**config.mk**
```make
export PLATFORM = ihp-sg13g2
export DESIGN_NAME = seg7_accum_display
export DESIGN_NICKNAME = d
export VERILOG_FILES = /design/src/rtl/seg7_accum_display.sv
export SDC_FILE = /design/constraint.sdc
export NUM_CORES = 1
export LEC_CHECK = 0
export BUFFER_PORTS_ARGS = -buffer_cell sg13g2_buf_4
export CORE_ASPECT_RATIO = 0.6
export CORE_MARGIN = 24
export CORE_UTILIZATION = 55
export CTS_CLUSTER_DIAMETER = 100
export DETAILED_ROUTE_END_ITERATION = 7
export GPL_TIMING_DRIVEN = 0
export HOLD_SLACK_MARGIN = 0.15
export PLACE_DENSITY = 0.87
export SLEW_MARGIN = 25
export SYNTH_ARGS = -nofsm -noshare
export SYNTH_HDL_FRONTEND = slang
export SYNTH_SLANG_ARGS = --single-unit
export TNS_END_PERCENT = 50
```
**constraint.sdc**
```tcl
create_clock -name clk -period 2.8 [get_ports clk]
set_clock_uncertainty 0.2 [all_clocks]
set_input_delay 0.28 -clock clk [delete_from_list [all_inputs] [get_ports clk]]
set_output_delay 0.28 -clock clk [all_outputs]
set_load 0.05 [all_outputs]
```
**src/rtl/seg7_accum_display.sv**
```systemverilog
// seg7_accum_display: debounced add/clear keys drive a registered accumulator.
// The accumulator is shown in hex on NUM_DIGITS active-low seven-segment digits,
// and the digit-0 decimal point lights when carry is set.
// Optional build macro: SEG7_LEADING_BLANK_EN, which blanks leading zero digits
// above digit 0.
module seg7_accum_display #(
    parameter int unsigned DATA_W       = 8,
    parameter int unsigned NUM_DIGITS   = 2,
    parameter int unsigned DEBOUNCE_CYC = 16
) (
    input  logic                    clk,
    input  logic                    rst_n,
    input  logic [DATA_W-1:0]       operand,
    input  logic                    add_key_n,
    input  logic                    clr_key_n,
    output logic [8*NUM_DIGITS-1:0] hex,
    output logic [DATA_W-1:0]       acc,
    output logic                    carry
);

    localparam int unsigned CNT_W = (DEBOUNCE_CYC > 2) ? $clog2(DEBOUNCE_CYC) : 1;
    localparam logic [CNT_W-1:0] CNT_LAST = CNT_W'(DEBOUNCE_CYC - 1);
    localparam int unsigned PAD_W = 4 * NUM_DIGITS;
    localparam int unsigned HEX_W = 8 * NUM_DIGITS;
`ifdef SEG7_LEADING_BLANK_EN
    localparam logic [HEX_W-1:0] HEX_RST = {NUM_DIGITS{8'hFF}} & ~HEX_W'(8'h3F);
`else
    localparam logic [HEX_W-1:0] HEX_RST = {NUM_DIGITS{8'hC0}};
`endif

    // Key index 0 = add, 1 = clear.
    logic [1:0]       key_n;
    logic [1:0]       sync1_q;
    logic [1:0]       sync2_q;
    logic [1:0]       level_q;
    logic [1:0]       armed_q;
    logic [1:0]       pulse_q;
    logic [CNT_W-1:0] cnt_q [2];

    logic [DATA_W:0]  sum;
    logic [PAD_W-1:0] acc_pad;
    logic [HEX_W-1:0] hex_d;
`ifdef SEG7_LEADING_BLANK_EN
    logic             seen_nz;
`endif

    assign key_n   = {clr_key_n, add_key_n};
    assign sum     = {1'b0, acc} + {1'b0, operand};
    assign acc_pad = PAD_W'(acc);

    // Active-low hex glyph, dp bit off.
    function automatic logic [7:0] glyph(input logic [3:0] nib);
        case (nib)
            4'h0: glyph = 8'hC0;
            4'h1: glyph = 8'hF9;
            4'h2: glyph = 8'hA4;
            4'h3: glyph = 8'hB0;
            4'h4: glyph = 8'h99;
            4'h5: glyph = 8'h92;
            4'h6: glyph = 8'h82;
            4'h7: glyph = 8'hF8;
            4'h8: glyph = 8'h80;
            4'h9: glyph = 8'h90;
            4'hA: glyph = 8'h88;
            4'hB: glyph = 8'h83;
            4'hC: glyph = 8'hC6;
            4'hD: glyph = 8'hA1;
            4'hE: glyph = 8'h86;
            default: glyph = 8'h8E;
        endcase
    endfunction

    // Synchronise and debounce both keys; emit one pulse per accepted press.
    // Sync flops reset to "pressed" and a key is armed only after a release is
    // seen, so a key held through reset cannot produce a pulse.
    always_ff @(posedge clk or negedge rst_n) begin
        if (!rst_n) begin
            sync1_q  <= '0;
            sync2_q  <= '0;
            level_q  <= '1;
            armed_q  <= '0;
            pulse_q  <= '0;
            cnt_q[0] <= '0;
            cnt_q[1] <= '0;
        end else begin
            sync1_q <= key_n;
            sync2_q <= sync1_q;
            for (int k = 0; k < 2; k++) begin
                pulse_q[k] <= 1'b0;
                if (sync2_q[k]) begin
                    armed_q[k] <= 1'b1;
                end
                if (sync2_q[k] == level_q[k]) begin
                    cnt_q[k] <= '0;
                end else if (cnt_q[k] == CNT_LAST) begin
                    cnt_q[k]   <= '0;
                    level_q[k] <= sync2_q[k];
                    pulse_q[k] <= ~sync2_q[k] & armed_q[k];
                end else begin
                    cnt_q[k] <= cnt_q[k] + 1'b1;
                end
            end
        end
    end

    // Accumulate on add pulses; clear takes priority.
    always_ff @(posedge clk or negedge rst_n) begin
        if (!rst_n) begin
            acc   <= '0;
            carry <= 1'b0;
        end else if (pulse_q[1]) begin
            acc   <= '0;
            carry <= 1'b0;
        end else if (pulse_q[0]) begin
            {carry, acc} <= sum;
        end
    end

    // Build per-digit glyphs, scanning from the top digit down for blanking.
    always_comb begin
        hex_d = '1;
`ifdef SEG7_LEADING_BLANK_EN
        seen_nz = 1'b0;
`endif
        for (int i = NUM_DIGITS - 1; i >= 0; i--) begin
            hex_d[8*i +: 8] = glyph(acc_pad[4*i +: 4]);
`ifdef SEG7_LEADING_BLANK_EN
            seen_nz = seen_nz | (acc_pad[4*i +: 4] != 4'h0);
            if (i > 0 && !seen_nz) begin
                hex_d[8*i +: 8] = 8'hFF;
            end
`endif
        end
        hex_d[7] = ~carry;
    end

    // Register the display one cycle behind the accumulator.
    always_ff @(posedge clk or negedge rst_n) begin
        if (!rst_n) begin
            hex <= HEX_RST;
        end else begin
            hex <= hex_d;
        end
    end

endmodule

```
==> flow_summary.toml <==
[floorplanning]
fp.dieH_um = 114.8
tapCellCount = 0
core_area_mm2 = 0.007125
rows = 17
io_pins = 37
dieArea_mm2 = 0.01828
die_w_um = 159.3
start_util = 0.5735

[cells_and_area]
multi_input_area_mm2 = 0.001765
regArea_mm2 = 0.002058
synthToLayoutAreaGrowth_pct = 28.20
drive_gt1_frac = 0.1343
final_nets = 358
nFillCells = 312
num_antenna_cells = 0

[synthesis]
ys_warn_count = 3
yosys.cell_types.count = 27
ys_seq_area_frac = 0.5036
synth_area_per_cell_um2 = 15.72
synth_nets = 272
syn_inst = 260
ys_ff_latch = 42
syn_area_mm2 = 0.004086

[detailed_routing]
detail_route.wl_per_cell_um = 23.48
drc = 0
drt-pass1-iter-count = 4
ant_nets = 0
viasPerCell = 6.111
wl_mm = 8.217
drtIter0Drc = 157
routed-via-count = 2139

[clocking]
cts_hold_buf = 21
cts_tree = "built"
insertion_delay_ps = 230
cts_root_buf = "buf_4"
post-cts-setup-buffers = 0
cts_buffer_depth = 2
htreeDepth = 3
cts_buffers = 9
clock_sinks = 42
clkTransAtPathRegs_ps = 50
cts-resized-gates = 0

[power_and_ir_drop]
leakage_nw = 160.1
power_density_mw_per_mm2 = 226.5
ir_drop_mv = 3.618

[timing]
final.setup.tns_ps = 0
fmax_mhz = 525.7
fin_crit_sh = 0.6794
tightest_slew_ps = 305.9
drv_fanout = 0
maxSlewHeadroom = 0.8780
worst_slack_ps = 897.7
rsz0062_at_grt = "false"
drv_slew = 0
finalHoldViolCount = 0
finalCriticalPeriod_ps = 1902
setup_viol = 0

[critical_path]
slowest_delay_ps = 360
crit_fanout = 5
critPathKind = "in2reg"
worst_setup_path_end_kind = "flop"
cp_cell_sequence = "dlygate4sd3_1 > buf_4 > a22oi_1 > o21ai_1 > a221oi_1 > nor4_1 > a221oi_1 > mux2_1"
critPathMostFrequentCell = "a221oi_1"
worstPathRequired_ps = 2720
arrival_ps = 1820
crit_buf_inv = 2
crit_family = "compound AO/OA/AOI/OAI gates"
start_kind = "primary input"
cp_slowest_cell = "dlygate4sd3_1"

[global_routing]
grt_pass1_vias = 2120
grt_overflow_total = 0
grt_pass1_wl_mm = 13.35
grt_max_degree = 9
antenna_found_initial = 0
grt_util_all_layers = 0.06548

[run_status]
status = "finished clean"

[placed_design]
portBuffers = 35
dp_hpwl_mm = 6.000
pre_cts_ws_ps = 1061
place.gp.congestion = 0.5058

[flow_run]
max_cap_violations = 0

[worst_hold_path]
hp-class = "reg2reg"
## registers in the layout, summed over array words and instances (netlist names)
register	cells
level_q	2
cnt_q	8
armed_q	2
hex	15
sync2_q	2
pulse_q	2
sync1_q	2
acc	8
carry	1
## path summary, 6_finish.rpt
path	start	end	slack, ps	cells after the start
setup reg to reg	acc[1]$_DFFE_PN0P_	acc[6]$_DFFE_PN0P_	1090	7
min in group asynchronous	rst_n	hex[11]$_DFF_PN0_	400	3
max in group asynchronous	rst_n	hex[0]$_DFF_PN0_	1690	4
setup / recovery	operand[1]	acc[6]$_DFFE_PN0P_	900	8
hold / removal	pulse_q[1]$_DFF_PN0_	acc[1]$_DFFE_PN0P_	140	2
hold reg to reg	pulse_q[1]$_DFF_PN0_	acc[1]$_DFFE_PN0P_	140	2
## stage by stage
stage / util / instances / hold slack (ps) / power [mW] / area [um^2]
finish: 0.7352 / 350 / 144.4 / 1.186 / 5238
global route: 0.7352 / 350 / 158.6 / 1.225 / 5238
CTS: 0.7352 / 350 / 150.1 / 1.189 / 5238
detailed placement: 0.6641 / 314 / -13.69 / 0.9146 / 4732
global placement: 0.6448 / 295 / -14.75 / 0.9080 / 4594
floorplan: - / 260 / -16.42 / 0.8722 / 4086
## routing by layer
metal	vias to the layer above	GRT usage	routed length [um]
Metal1	1091	-	-
Metal2	971	0.1667	4070
Metal3	75	0.1040	3777
Metal4	2	0.0005208	359
Metal5	-	0	10
## Yosys cell counts
cell	number	area share
a21o_1	1	0.0031
a21oi_1	20	0.044
a221oi_1	7	0.025
a22oi_1	2	0.0053
and2_1	3	0.0067
and3_1	2	0.0062
buf_1	11	0.020
buf_16	1	0.011
buf_2	1	0.0022
buf_8	1	0.0058
dfrbpq_1	42	0.50
inv_1	18	0.024
mux2_1	4	0.018
nand2_1	29	0.052
nand2b_1	2	0.0044
nand3_1	7	0.016
nand4_1	4	0.011
nor2_1	29	0.052
nor2b_1	3	0.0067
nor3_1	15	0.033
nor4_1	3	0.0080
o21ai_1	31	0.069
or2_1	6	0.013
or3_1	1	0.0031
tiehi	1	0.0018
xnor2_1	8	0.028
xor2_1	8	0.028
## worst reg2reg max path, stage by stage (launching register included)
cell      delay, ps
dfrbpq_1        220
buf_16          100
a22oi_1         120
o21ai_1         170
a221oi_1        320
nor4_1          100
a221oi_1        170
mux2_1          210
## report_power, final
part	internal, mW	switching (mW)
registers	0.803	0.00730
clock network	0.125	0.143
logic	0.0475	0.0606
## cell families (layout without fill, tap and decap cells)
kind of cell | after synthesis | in the layout | share of synthesized area
simple gates | 104 | 104 | 0.2109
compound gates | 61 | 61 | 0.1465
flops | 42 | 42 | 0.5036
buf+inv | 32 | 122 | 0.06261
xor+xnor | 16 | 16 | 0.05684
mux | 4 | 4 | 0.01776
other cells | 1 | 1 | 0.001776
## cell type report
| cell class | instances | area share |
|---|---|---|
| clock inverter | 6 | 0.006235 |
| buffer | 14 | 0.03014 |
| timing repair buffer | 75 | 0.1888 |
| clock buffer | 9 | 0.02494 |
| inverter | 18 | 0.01870 |
| multi-input combinational | 185 | 0.3370 |
| tie | 1 | 0.001386 |
| sequential | 42 | 0.3928 |
## cell usage in the layout (no fill, tap or decap), types with 15 or more instances in the layout
cell	netlist	layout
buf_4	0	44
buf_1	11	30
o21ai_1	31	31
nor2_1	29	29
nand2_1	29	29
inv_1	18	24
dfrbpq_1	42	42
dlygate4sd3_1	0	21
a21oi_1	20	20
nor3_1	15	15
Power figures use the tool's default switching activity.
